File: src/rtl/fetch_buffer.sv
// Instruction prefetch buffer: issues sequential fetches, queues returned
// words with their PCs and hands them to decode; redirects flush and restart.
module fetch_buffer #(
    parameter int          DEPTH    = 4,
    parameter logic [31:0] RESET_PC = 32'h0000_0000
) (
    input  logic        clk,
    input  logic        reset,
    output logic        imem_req_valid,
    output logic [31:0] imem_req_addr,
    input  logic        imem_req_ready,
    input  logic        imem_resp_valid,
    input  logic [31:0] imem_resp_data,
    input  logic        redirect_valid,
    input  logic [31:0] redirect_target,
    output logic        out_valid,
    input  logic        out_ready,
    output logic [31:0] out_pc,
    output logic [31:0] out_instruction
);

    localparam int AW = $clog2(DEPTH);
    localparam int CW = AW + 1;
    localparam logic [CW:0] LIMIT = (CW + 1)'(DEPTH);

    logic [31:0]   fetch_pc;
    logic [31:0]   resp_pc;
    logic [CW-1:0] count;
    logic [CW-1:0] inflight;
    logic [CW-1:0] stale;
    logic [CW-1:0] inflight_nxt;
    logic [AW-1:0] wr_ptr;
    logic [AW-1:0] rd_ptr;
    logic [31:0]   pc_mem  [DEPTH];
    logic [31:0]   ins_mem [DEPTH];

    logic [CW:0]   occupancy;
    logic          req_fire;
    logic          resp_ok;
    logic          push;
    logic          pop;
    logic [31:0]   target;

    // Credit rule: queued plus outstanding never exceeds DEPTH, so pushes can't overflow.
    assign occupancy      = {1'b0, count} + {1'b0, inflight};
    assign imem_req_valid = !reset && !redirect_valid && (occupancy < LIMIT);
    assign imem_req_addr  = fetch_pc;
    assign req_fire       = imem_req_valid && imem_req_ready;
    assign resp_ok        = imem_resp_valid && (inflight != '0);
    assign push           = resp_ok && (stale == '0);
    assign out_valid      = (count != '0) && !redirect_valid;
    assign pop            = out_valid && out_ready;
    assign out_pc         = pc_mem[rd_ptr];
    assign out_instruction = ins_mem[rd_ptr];
    assign target         = redirect_target & 32'hFFFF_FFFC;

    always_comb begin
        inflight_nxt = inflight;
        if (req_fire)
            inflight_nxt = inflight_nxt + CW'(1);
        if (resp_ok)
            inflight_nxt = inflight_nxt - CW'(1);
    end

    always_ff @(posedge clk or posedge reset) begin
        if (reset) begin
            fetch_pc <= RESET_PC;
            resp_pc  <= RESET_PC;
            count    <= '0;
            inflight <= '0;
            stale    <= '0;
            wr_ptr   <= '0;
            rd_ptr   <= '0;
            for (int i = 0; i < DEPTH; i++) begin
                pc_mem[i]  <= '0;
                ins_mem[i] <= '0;
            end
        end else begin
            inflight <= inflight_nxt;
            if (redirect_valid) begin
                // Everything still outstanding, minus this cycle's response, is discarded.
                count    <= '0;
                wr_ptr   <= '0;
                rd_ptr   <= '0;
                stale    <= inflight_nxt;
                fetch_pc <= target;
                resp_pc  <= target;
            end else begin
                if (req_fire)
                    fetch_pc <= fetch_pc + 32'd4;
                if (resp_ok && (stale != '0))
                    stale <= stale - CW'(1);
                if (push) begin
                    pc_mem[wr_ptr]  <= resp_pc;
                    ins_mem[wr_ptr] <= imem_resp_data;
                    wr_ptr          <= wr_ptr + AW'(1);
                    resp_pc         <= resp_pc + 32'd4;
                end
                if (pop)
                    rd_ptr <= rd_ptr + AW'(1);
                case ({push, pop})
                    2'b10:   count <= count + CW'(1);
                    2'b01:   count <= count - CW'(1);
                    default: count <= count;
                endcase
            end
        end
    end

endmodule
File: config.mk
export PLATFORM = asap7
export DESIGN_NAME = fetch_buffer
export DESIGN_NICKNAME = d
export VERILOG_FILES = /design/src/rtl/fetch_buffer.sv
export SDC_FILE = /design/constraint.sdc
export NUM_CORES = 1
export LEC_CHECK = 0
export ABC_AREA = 1
export BUFFER_PORTS_ARGS = -buffer_cell BUFx2_ASAP7_75t_R
export CAP_MARGIN = 10
export CORE_ASPECT_RATIO = 1.5
export CORE_UTILIZATION = 45
export CORNER = WC
export CTS_BUF_LIST = BUFx8_ASAP7_75t_R
export DETAILED_ROUTE_END_ITERATION = 7
export GPL_TIMING_DRIVEN = 0
export PLACE_DENSITY = 0.67
export SYNTH_ARGS = -nofsm -noshare
export SYNTH_HDL_FRONTEND = slang
export SYNTH_SLANG_ARGS = --single-unit
File: constraint.sdc
# times in ps, capacitances in fF
create_clock -name clk -period 2050 [get_ports clk]
set_input_delay 205 -clock clk [delete_from_list [all_inputs] [get_ports clk]]
set_output_delay 205 -clock clk [all_outputs]
set_load 1 [all_outputs]
**After elaboration in Yosys (flattened, before gate mapping)**

Cells that the tools add are included.

- Multiplexer cells: 24
- Equal/unequal tests: 2
- Reductions and logical operators: 21
- Bitwise gates (word level): 3
- Magnitude comparators: 4
- Add/sub/neg operators: 10

Operators by type and width:

| kind | number |
|---|---|
| $mux 32 | 9 |
| $bwmux 128 | 2 |
| $bmux 32 s2 | 2 |
| $add 32x3->32 const B | 2 |
| $demux 32 s2 | 1 |
| $mux 3 | 5 |
| $reduce_bool 3->1 | 4 |
| $logic_and 1x1->1 | 9 |
| $sub 3x1->3 const B | 3 |
| $mux 2 | 4 |
| $reduce_bool 2->1 | 4 |
| $add 3x1->3 const B | 2 |
| $ge 3x3->1 const B | 2 |
| $not 2->3 | 2 |
| $pmux 3 s2 | 1 |
| $add 2x1->2 const B | 2 |
| $add 3x3->4 | 1 |
| $lt 4x3->1 const B | 1 |
| $logic_not 3->1 | 1 |
| $lt 3x1->1 const B | 1 |
| $eq 2x1->1 const B | 1 |
| $eq 2x2->1 const B | 1 |
| $logic_not 1->1 | 2 |
| $reduce_and 2->1 | 1 |
| $not 1->1 | 1 |

- Output and inout port bits: 98
- Word-level logic and storage cells: 79
- Input bits: 70
- Flip-flop bits (word level): 333

**Logic depth before layout (Yosys ltp)**

Gate-level depths: netlist (run 1).

- Depth after elaboration: 8
- Gate-level depth with buffers: 12

**Worst setup path before layout (run 1)**

OpenSTA, ideal clock, no wires.

- Path type: input port to flip-flop
- Start: input reset
- End: register fetch_pc[19] (netlist: imem_req_addr[19])
- Required time: 2037.9 ps
- Library setup time: 12.1 ps
- Arrival time: 2113.1 ps
- Slack: -75.2 ps
- Path buffers: 1
- Stages: 9
- Cell sequence: INVx1 -> NAND2x1 -> NOR2x1 -> NAND3x1 -> NOR2x1 -> NOR2x1 -> BUFx2 -> AO21x1 -> AO21x1

- Cells in the longest elaborated chain, start to end: 5

Ends and longest elaborated chain:

| what | line | source |
|---|---|---|
| start: declaration | 8 | `input logic reset,` |
| $logic_not 1->1 (no line) | -- |  |
| $logic_and 1x1->1 (2 in series) | 46 | `assign imem_req_valid = !reset && !redirect_valid && (occupancy < LIMIT);` |
| $logic_and 1x1->1 | 48 | `assign req_fire = imem_req_valid && imem_req_ready;` |
| $reduce_bool 2->1 (no line) | -- |  |
| end signal: assignment | 86 | `fetch_pc <= target;` |
| end signal: assignment | 90 | `fetch_pc <= fetch_pc + 32'd4;` |
| end: declaration | 26 | `logic [31:0] fetch_pc;` |

Every way passes these cells.
A chain may end at the register's enable or synchronous reset.

**Worst setup path after layout (run 1)**

- Start: register rd_ptr[0]
- End: output out_pc[18]

- Cells in the longest elaborated chain, start to end: 4

Ends and longest elaborated chain:

| what | line | source |
|---|---|---|
| start: declaration | 33 | `logic [AW-1:0] rd_ptr;` |
| start signal: assignment | 100 | `rd_ptr <= rd_ptr + AW'(1);` |
| $not 2->3 (implied by the code) | 53 | `assign out_pc = pc_mem[rd_ptr];` |
| $bmux 32 s2 | 53 |  |
| $mux 32 (implied by the code) (2 in series) | 53 |  |
| end: declaration | 18 | `output logic [31:0] out_pc,` |

Every way passes these cells. The select of a mux whose other input is x is not followed.

==> results.json, run 1 <==
{
  "slowest_delay_ps": 86,
  "area_delta_synth_final_pct": 17.4,
  "synth_top_cells_by_area": "DFFASRHQNx1, AO21x1, NOR2x1",
  "dieArea_um2": 665,
  "numPortBuffers": 161,
  "clkPwrFrac_pct": 19.7,
  "startpoint": "rd_ptr[0]",
  "initial_core_util_pct": 45.4,
  "drc": 0,
  "synth.cell_area_um2": 254,
  "fp.dieH_um": 31.1,
  "fmax_ghz": 1.28,
  "clock_latency_ps": 120,
  "async_flop_share_pct": 100,
  "switching_share_pct": 33.9,
  "grt_pass1_vias": 17000,
  "drv_slew": 0,
  "routedWlPerCell_um": 2.47,
  "die_x_um": 21.4,
  "postCtsSetupBuffers": 0,
  "clock_skew_ps": 8.46,
  "overflow": 0,
  "route.antenna.remaining_nets": 0,
  "grt_pass1_wl_um": 9540,
  "fin_tns_setup_ps": 0,
  "clock_tree.root_cell": "BUFx8",
  "cp_data_required_time_ps": 1845,
  "clkSlewWorstSetupHoldPaths_ps": 23,
  "irDropWorstVdd_uv": 590,
  "clock_sinks": 321,
  "rsz0062_at_grt": "no",
  "drive_gt1_share_pct": 23.3,
  "cts_buffer_depth": 3,
  "status": "completed",
  "nNetsFinal": 2375,
  "path_class": "reg2out",
  "cts_tree": "done",
  "h-tree-depth": 2,
  "cp_cell_sequence": "BUFx2 -> INVx1 -> BUFx2 -> BUFx2 -> AO21x1 -> NAND2x1 -> BUFx2",
  "reg2reg_from": "inflight[0]",
  "leakage_nw": 3070,
  "ys.flop_type": "DFFASRHQNx1",
  "synth_largest_area_cell": "DFFASRHQNx1",
  "critical_path.endpoint_type": "output port",
  "final_cell_area_um2": 298,
  "setup_violations": 0,
  "drt-pass1-iter-count": 4,
  "critPathSlowestCell": "DFFASRHQNx1",
  "fin_ws_ps": 1268,
  "worst_pin_slew_ps": 152,
  "hold_violations": 0,
  "worst_setup_path_start_kind": "flip-flop",
  "drt-total-wl_um": 6300,
  "path_max_fanout": 10,
  "vias": 18500,
  "grt_start_max_net_pins": 57,
  "seq_power_share_pct": 38.1,
  "netSwitchingPower_w": 0.000198,
  "p_int_w": 0.000383,
  "gp_congestion": 0.591,
  "postCtsResizedCells": 0,
  "fin_crit_ps": 782,
  "combPwrFrac_pct": 42.2,
  "worstHoldStart": "resp_pc[27]",
  "diodes": 0,
  "synth_seq_cells": 321,
  "syn_area_per_cell_um2": 0.143,
  "cts_buffers": 39,
  "grt_usage_pct": 11.3,
  "dpl.hpwl_um": 4600,
  "crit_buf_inv": 5,
  "fin_crit_sh_pct": 38.2,
  "placed_cell_area_um2": 288,
  "yosysWarnings": 1,
  "power_density_mw_per_mm2": 1960,
  "cp_common_cell": "BUFx2",
  "synth_cell_types": 38,
  "cp.arrival_ps": 577,
  "final_util_pct": 53.3,
  "cp_top_family": "buffers and inverters",
  "stdcell_count": 2549,
  "core_um2": 559,
  "ys_seq_area_share_pct": 48.0,
  "drv_cap": 0,
  "maxSlewHeadroom_pct": 52.6,
  "drtIter0Drc": 337,
  "dp.cells": 2478,
  "dp_worst_setup_slack_ps": 1387,
  "fp-row-count": 107,
  "cts_hold_buf": 0,
  "postSynthCellCount": 1774,
  "via_per_inst": 7.26,
  "synth_top_area_share_pct": 48.0,
  "hold_class": "reg2reg",
  "ios": 168
}
-- layout by cell type, fill, tap and decap left out, drive strengths merged, types with 3 or more instances in the layout --
master     Yosys  routed
OA211          6       6
OAI21         44      44
AOI21         13      13
AOI211         3       3
AO21         489     489
OA21          83      83
AND4           7       7
AO221         11      11
AOI22          3       3
AND2          45      45
NAND2        177     177
OR3           11      11
TIELO          1       4
TIEHI          1     321
BUF          118     332
OR4           11      11
INV          102     126
AND5           3       3
DFFASRHQN    321     321
NAND3          9       9
AND3          28      28
NOR2         259     259
AO22           3       3
XOR2          21      21
-- metrics by stage --
stage | hold slack (ps) | total power [W]
2_1_floorplan | 89.2 | 0.000412
3_3_place_gp | 91.8 | 0.000471
3_5_place_dp | 93.0 | 0.000472
4_1_cts | 93.1 | 0.000586
5_1_grt | 92.5 | 0.000605
6_report | 94.8 | 0.000584
-- path summary, 6_finish.rpt --
kind,cells after the start,endpoint,slack [ps]
hold / removal,1,resp_pc[27],95
setup reg to reg,10,pc_mem[19],1438
min in group asynchronous,2,inflight[2],98
hold reg to reg,1,resp_pc[27],95
setup / recovery,7,out_pc[18],1268
max in group asynchronous,5,ins_mem[70],1725
-- per-layer routing --
layer  track usage [%]  wire (um)
M6                   0          0
M2                24.4       2140
M4                2.30        594
M5                2.00        142
M3                25.6       3420
M7                   0          0
-- state kept, by name (all words and copies together), names as in the netlist --
signal / count
ins_mem: 128
pc_mem: 120
imem_req_addr: 30
resp_pc: 30
count: 3
inflight: 3
stale: 3
rd_ptr: 2
wr_ptr: 2
-- synth_stat cells (3+ instances only) --
| cell | n |
|---|---|
| OR4x1 | 11 |
| AND2x2 | 42 |
| AOI211x1 | 3 |
| AOI21x1 | 13 |
| BUFx6f | 14 |
| AO21x2 | 45 |
| AND2x4 | 3 |
| OA21x2 | 83 |
| AO21x1 | 444 |
| AND5x1 | 3 |
| AO221x1 | 11 |
| NAND2x1 | 176 |
| OR3x1 | 11 |
| AO22x1 | 3 |
| AND4x1 | 7 |
| OAI21x1 | 44 |
| NOR2x1 | 258 |
| XOR2x2 | 21 |
| DFFASRHQNx1 | 321 |
| BUFx12f | 8 |
| BUFx2 | 68 |
| OA211x2 | 6 |
| BUFx3 | 23 |
| BUFx4f | 5 |
| AND3x1 | 28 |
| NAND3x1 | 9 |
| INVx1 | 101 |
| AOI22x1 | 3 |
-- cell type report --
class / count / area, um^2
clock buffers: 47 / 8.22
plain buffers: 118 / 11.7
well taps: 214 / 6.24
clock inverters: 24 / 1.20
fillers: 2967 / 261
tie cells: 325 / 14.2
inverters: 102 / 4.58
multi-input cells: 1231 / 116
flip-flops and latches: 321 / 122
repair buffers: 167 / 14.4
-- cells by family after synthesis --
kind of cell / Yosys count / share of synthesized area, %
xor+xnor: 22 / 1.39
compound gates: 658 / 24.7
other cells: 2 / 0.0345
flops: 321 / 48.0
simple gates: 551 / 19.5
buf+inv: 220 / 6.39
-- power groups by stage --
stage	sequential (W)	clock [W]	combinational, W
after floorplan	0.000223	0	0.000189
after global placement	0.000227	0	0.000244
after detailed placement	0.000225	0	0.000247
after CTS	0.000222	0.000116	0.000248
after global routing	0.000225	0.000121	0.000259
final	0.000222	0.000115	0.000247
Note: power is estimated with default switching activity, not from simulation.
==> run 2, diff against run 1 <==
--- a/config.mk
+++ b/config.mk
@@ -14,7 +14,6 @@
 export CTS_BUF_LIST = BUFx8_ASAP7_75t_R
 export DETAILED_ROUTE_END_ITERATION = 7
 export GPL_TIMING_DRIVEN = 0
-export PLACE_DENSITY = 0.67
 export SYNTH_ARGS = -nofsm -noshare
 export SYNTH_HDL_FRONTEND = slang
 export SYNTH_SLANG_ARGS = --single-unit
==> constraint.sdc (replaced) <==
# times in ps, capacitances in fF
create_clock -name clk -period 815 [get_ports clk]
set_input_delay 81.5 -clock clk [delete_from_list [all_inputs] [get_ports clk]]
set_output_delay 81.5 -clock clk [all_outputs]
set_load 1 [all_outputs]
==> run 2 against run 1 <==
Setup slack worse by 1100 ps. Worst hold slack worse by 84 ps. First-iteration DRC count is 4.7% higher. Wire length is 2.6% higher. Design area is 0.70% higher. Clock-buffer cell count is 4 higher. Critical path type unchanged. Sequential cell count stayed put. Via count is 0.78% lower. Largest cell class unchanged. Sequential share of layout area is 0.29 points lower. Clock power grew to 2.6 times the previous value.
==> results.json, run 2 (synthesis gave the netlist of run 1 again) <==
{
  "reg_top3": "ins_mem: 128 flops, pc_mem: 120 flops",
  "initial_core_util_pct": 45.4,
  "final_common_cell": "AO21x1",
  "cts_buffers": 40,
  "hold_violations": 0,
  "postCtsResizedCells": 0,
  "dp_worst_setup_slack_ps": 211,
  "via_per_inst": 7.10,
  "dr_wl_m3_um": 3560,
  "maxSlewHeadroom_pct": 27.1,
  "register_area_um2": 122,
  "multi_input_comb_area_um2": 116,
  "path_max_fanout": 10,
  "cts_hold_buf": 40,
  "fin_crit_sh_pct": 81.0,
  "area_delta_synth_final_pct": 18.3,
  "vias": 18400,
  "power_w": 0.00148,
  "cp_cell_sequence": "BUFx2 -> INVx1 -> BUFx2 -> BUFx2 -> AO21x1 -> NAND2x1 -> BUFx2",
  "grt_start_max_net_pins": 109,
  "drv_slew": 0,
  "dpl.hpwl_um": 4740,
  "numPortBuffers": 161,
  "nNetsFinal": 2413,
  "fin_ws_ps": 155,
  "leakage_nw": 3090,
  "worst_pin_slew_ps": 233,
  "fp.dieH_um": 31.1,
  "power_density_mw_per_mm2": 4920,
  "setup_violations": 0,
  "fin_crit_ps": 660,
  "critPathSlowestCell": "DFFASRHQNx1",
  "route.antenna.remaining_nets": 0,
  "cts_buffer_depth": 3,
  "final_cell_mix": "AO21x1, DFFASRHQNx1, TIEHIx1, BUFx2, NOR2x1",
  "stdcell_count": 2585,
  "path_class": "reg2out",
  "largest_reg_flops": 128,
  "drtIter0Drc": 353,
  "grt_usage_pct": 11.6,
  "grt_pass1_wl_um": 9790,
  "drt-pass1-iter-count": 4,
  "final_util_pct": 53.7,
  "cp.arrival_ps": 578,
  "drt-total-wl_um": 6460,
  "clkSlewWorstSetupHoldPaths_ps": 23,
  "rsz0062_at_grt": "no",
  "clock_sinks": 321,
  "dieArea_um2": 665,
  "drv_cap": 0,
  "cp_data_required_time_ps": 734,
  "critical_path.endpoint_type": "output port",
  "worst_setup_path_start_kind": "flip-flop",
  "hold_class": "in2async",
  "routedLengthm2_um": 2240,
  "ios": 168,
  "dp.cells": 2475,
  "postCtsSetupBuffers": 0,
  "clock_latency_ps": 122,
  "slowest_delay_ps": 84,
  "routedWlPerCell_um": 2.50,
  "core_um2": 559,
  "grt_pass1_vias": 17100,
  "regMostFlops": "ins_mem",
  "h-tree-depth": 2,
  "cp_common_cell": "BUFx2",
  "cts_tree": "done",
  "clock_skew_ps": 8.13,
  "drive_gt1_share_pct": 24.5,
  "fillCellCount": 3050,
  "wl_m4_um": 501,
  "drc": 0,
  "gp_congestion": 0.594,
  "overflow": 0,
  "die_x_um": 21.4,
  "fmax_ghz": 1.52,
  "diodes": 0,
  "status": "completed",
  "fp-row-count": 107,
  "clock_tree.root_cell": "BUFx8",
  "irDropWorstVdd_uv": 1370
}
[run 2: changes by cell type in the layout (fill, tap and decap cells not counted), sizes merged]
cell,previous run,this run
INV,126,121
BUF,332,373
[run 2: report_power, final]
| part | internal (W) | total [W] | switching, W |
|---|---|---|---|
| Sequential | 0.000485 | 0.000558 | 0.0000718 |
| Clock | 0.000169 | 0.000299 | 0.000131 |
| Combinational | 0.000322 | 0.000618 | 0.000294 |
[run 2: stage by stage]
| step | setup TNS, ps | hold WS [ps] | instance area, um^2 |
|---|---|---|---|
| floorplan | 0 | 86.4 | 268 |
| global placement | -5647 | 91.8 | 286 |
| detailed placement | 0 | 94.7 | 287 |
| CTS | 0 | 10.8 | 300 |
| global route | 0 | 5.99 | 300 |
| finish | 0 | 10.9 | 300 |
[run 2: cell type report]
type / instances / share of cell area (%)
multi-input combinational: 1231 / 38.6
clock buffer: 51 / 2.97
inverter: 102 / 1.56
tap: 214 / 2.08
tie: 325 / 4.74
buffer: 118 / 3.90
clock inverter: 19 / 0.296
timing repair buffer: 204 / 5.32
sequential: 321 / 40.6
[run 2: path summary, 6_finish.rpt]
path / slack [ps] / cells past startpoint / to / start
max: 155 / 7 / out_pc[18] / rd_ptr[0]
max reg2reg: 201 / 10 / ins_mem[22] / inflight[0]
min reg2reg: 96 / 1 / resp_pc[17] / resp_pc[17]
max in group asynchronous: 532 / 5 / ins_mem[41] / reset
min: 11 / 3 / inflight[2] / reset
min in group clk: 16 / 4 / resp_pc[16] / redirect_target[16]
[run 2: worst max-delay path, delay by kind of cell (launching register included)]
kind | cells | cell delay (ps)
buffers and inverters | 5 | 306
DFF | 1 | 84
AOI/OAI and AO/OA | 1 | 42
and+or+nand+nor | 1 | 21
[run 2: metal layers]
| metal | vias up | GRT usage (%) | part of all wire, % |
|---|---|---|---|
| M4 | 139 | 2.15 | 7.8 |
| M5 | 0 | 2.32 | 2.5 |
| M6 | 0 | 0 | 0 |
| M2 | 10500 | 24.6 | 35 |
| M3 | 990 | 27.0 | 55 |
| M7 | - | 0 | 0 |
| M1 | 6732 | - | - |
==> run 3, diff against run 2 <==
==> constraint.sdc (replaced) <==
# times in ps, capacitances in fF
create_clock -name clk -period 675 [get_ports clk]
set_input_delay 67.5 -clock clk [delete_from_list [all_inputs] [get_ports clk]]
set_output_delay 67.5 -clock clk [all_outputs]
set_load 1 [all_outputs]
==> run 3 against run 2 <==
Clock skew down 0.22 ps. Critical path depth unchanged. Sequential power up 21%. Highest routed layer unchanged. Sequential cell count unchanged.
==> results.json, run 3 (synthesis gave the netlist of run 1 again) <==
{
  "slowest_delay_ps": 84,
  "diodes": 0,
  "drt-total-wl_um": 6510,
  "cp_common_cell": "BUFx2",
  "clock_skew_ps": 7.91,
  "setup_violations": 0,
  "maxSlewHeadroom_pct": 14.9,
  "wl_m4_um": 504,
  "grt_start_max_net_pins": 116,
  "power_density_mw_per_mm2": 5870,
  "grt_pass1_vias": 17200,
  "dpl.hpwl_um": 4740,
  "drc": 0,
  "reg_top3": "ins_mem: 128 flops, pc_mem: 120 flops",
  "cp.arrival_ps": 568,
  "dieArea_um2": 665,
  "crit_buf_inv": 5,
  "power_w": 0.00176,
  "rrSetupSlack_ps": 69,
  "cts_buffer_depth": 3,
  "stdcell_count": 2586,
  "core_um2": 559,
  "worst_setup_path_start_kind": "flip-flop",
  "reg2regPathDepth": 10,
  "critPathSlowestCell": "DFFASRHQNx1",
  "cts_buffers": 40,
  "drt-pass1-iter-count": 4,
  "fin_tns_setup_ps": 0,
  "status": "completed",
  "clock_latency_ps": 119,
  "postCtsResizedCells": 0,
  "route.antenna.remaining_nets": 0,
  "cp_top_family": "buffers and inverters",
  "gp_congestion": 0.589,
  "rr_endpoint": "pc_mem[19]",
  "cp_data_required_time_ps": 608,
  "via_per_inst": 7.15,
  "drv_slew": 0,
  "nNetsFinal": 2416,
  "fin_crit_ps": 635,
  "area_delta_synth_final_pct": 18.0,
  "hold_violations": 0,
  "fmax_ghz": 1.57,
  "reg2reg_from": "inflight[0]",
  "h-tree-depth": 2,
  "dr_wl_m3_um": 3570,
  "clkSlewWorstSetupHoldPaths_ps": 23,
  "cts_tree": "done",
  "worst_pin_slew_ps": 272,
  "fin_crit_sh_pct": 94.1,
  "drive_gt1_share_pct": 24.5,
  "leakage_nw": 3070,
  "initial_core_util_pct": 45.4,
  "clock_sinks": 321,
  "irDropWorstVdd_uv": 1840,
  "whs_ps": 5.48,
  "critical_path.endpoint_type": "output port",
  "rsz0062_at_grt": "no",
  "grt_usage_pct": 11.7,
  "postCtsSetupBuffers": 0,
  "largest_reg_flops": 128,
  "grt_pass1_wl_um": 9820,
  "dp.cells": 2474,
  "numPortBuffers": 161,
  "overflow": 0,
  "regMostFlops": "ins_mem",
  "cp_cell_sequence": "BUFx2 -> INVx1 -> BUFx2 -> BUFx2 -> AO21x1 -> NAND2x1 -> BUFx2",
  "drtIter0Drc": 274,
  "final_cell_mix": "AO21x1, DFFASRHQNx1, TIEHIx1, BUFx2, NOR2x1",
  "worstHoldStart": "redirect_target[5]",
  "fp.dieH_um": 31.1,
  "clock_tree.root_cell": "BUFx8",
  "hold_path_depth": 3,
  "vias": 18500,
  "final_common_cell": "AO21x1",
  "path_max_fanout": 10,
  "die_x_um": 21.4,
  "hold_class": "in2reg",
  "path_class": "reg2out",
  "routedLengthm2_um": 2240,
  "fp-row-count": 107,
  "ios": 168,
  "drv_cap": 0,
  "hold_end": "resp_pc[5]",
  "routedWlPerCell_um": 2.52
}
## run 3: how the worst max path moves through the flow
stage | to | from | cells after the start
6_report | out_pc[18] | rd_ptr[0] | 7
5_1_grt | out_pc[18] | rd_ptr[0] | 7
4_1_cts | out_pc[18] | rd_ptr[0] | 7
3_5_place_dp | ins_mem[22] | inflight[0] | 10
3_3_place_gp | imem_req_addr[20] | reset | 10
2_1_floorplan | imem_req_addr[19] | reset | 9
## run 3: per-layer routing
metal / vias up / track usage [%] / share of wire, %
M2: 10600 / 24.8 / 34
M7: - / 0 / 0
M4: 141 / 2.14 / 7.7
M6: 0 / 0 / 0
M5: 0 / 2.54 / 2.9
M1: 6736 / - / -
M3: 978 / 27.0 / 55
## run 3: power by group
part,internal [W],switching (W)
Sequential,0.000586,0.0000870
Combinational,0.000388,0.000353
Clock,0.000182,0.000158
## run 3: repair_timing
action / CTS / global route
hold endpoints to repair: 226 / 2
setup endpoints to repair: 0 / 0
hold buffers: 43 / 1
## run 3: stage by stage
step,instance area [um^2],util (%),setup slack [ps]
floorplan,268,-,9.54
global placement,286,51.2,-177
detailed placement,287,51.4,66.9
CTS,299,53.6,28.3
global route,299,53.6,10.1
finish,299,53.6,39.7
## run 3: cell type report
type | count | area, um^2
fillers | 3060 | 259
clock buffers | 45 | 7.87
plain buffers | 118 | 11.7
inverters | 102 | 4.90
clock inverters | 23 | 1.14
tie cells | 325 | 14.2
multi-input cells | 1231 | 116
well taps | 214 | 6.24
repair buffers | 207 | 15.8
flip-flops and latches | 321 | 122
## run 3: worst reg2reg max path, stage by stage (launching register included)
cell,delay [ps]
DFFASRHQNx1,126
AND2x4,51
INVx1,14
OAI21x1,33
NOR2x2,61
NAND2x2,52
OR3x1,60
BUFx3,42
BUFx2,64
NAND2x1,35
OA21x2,36
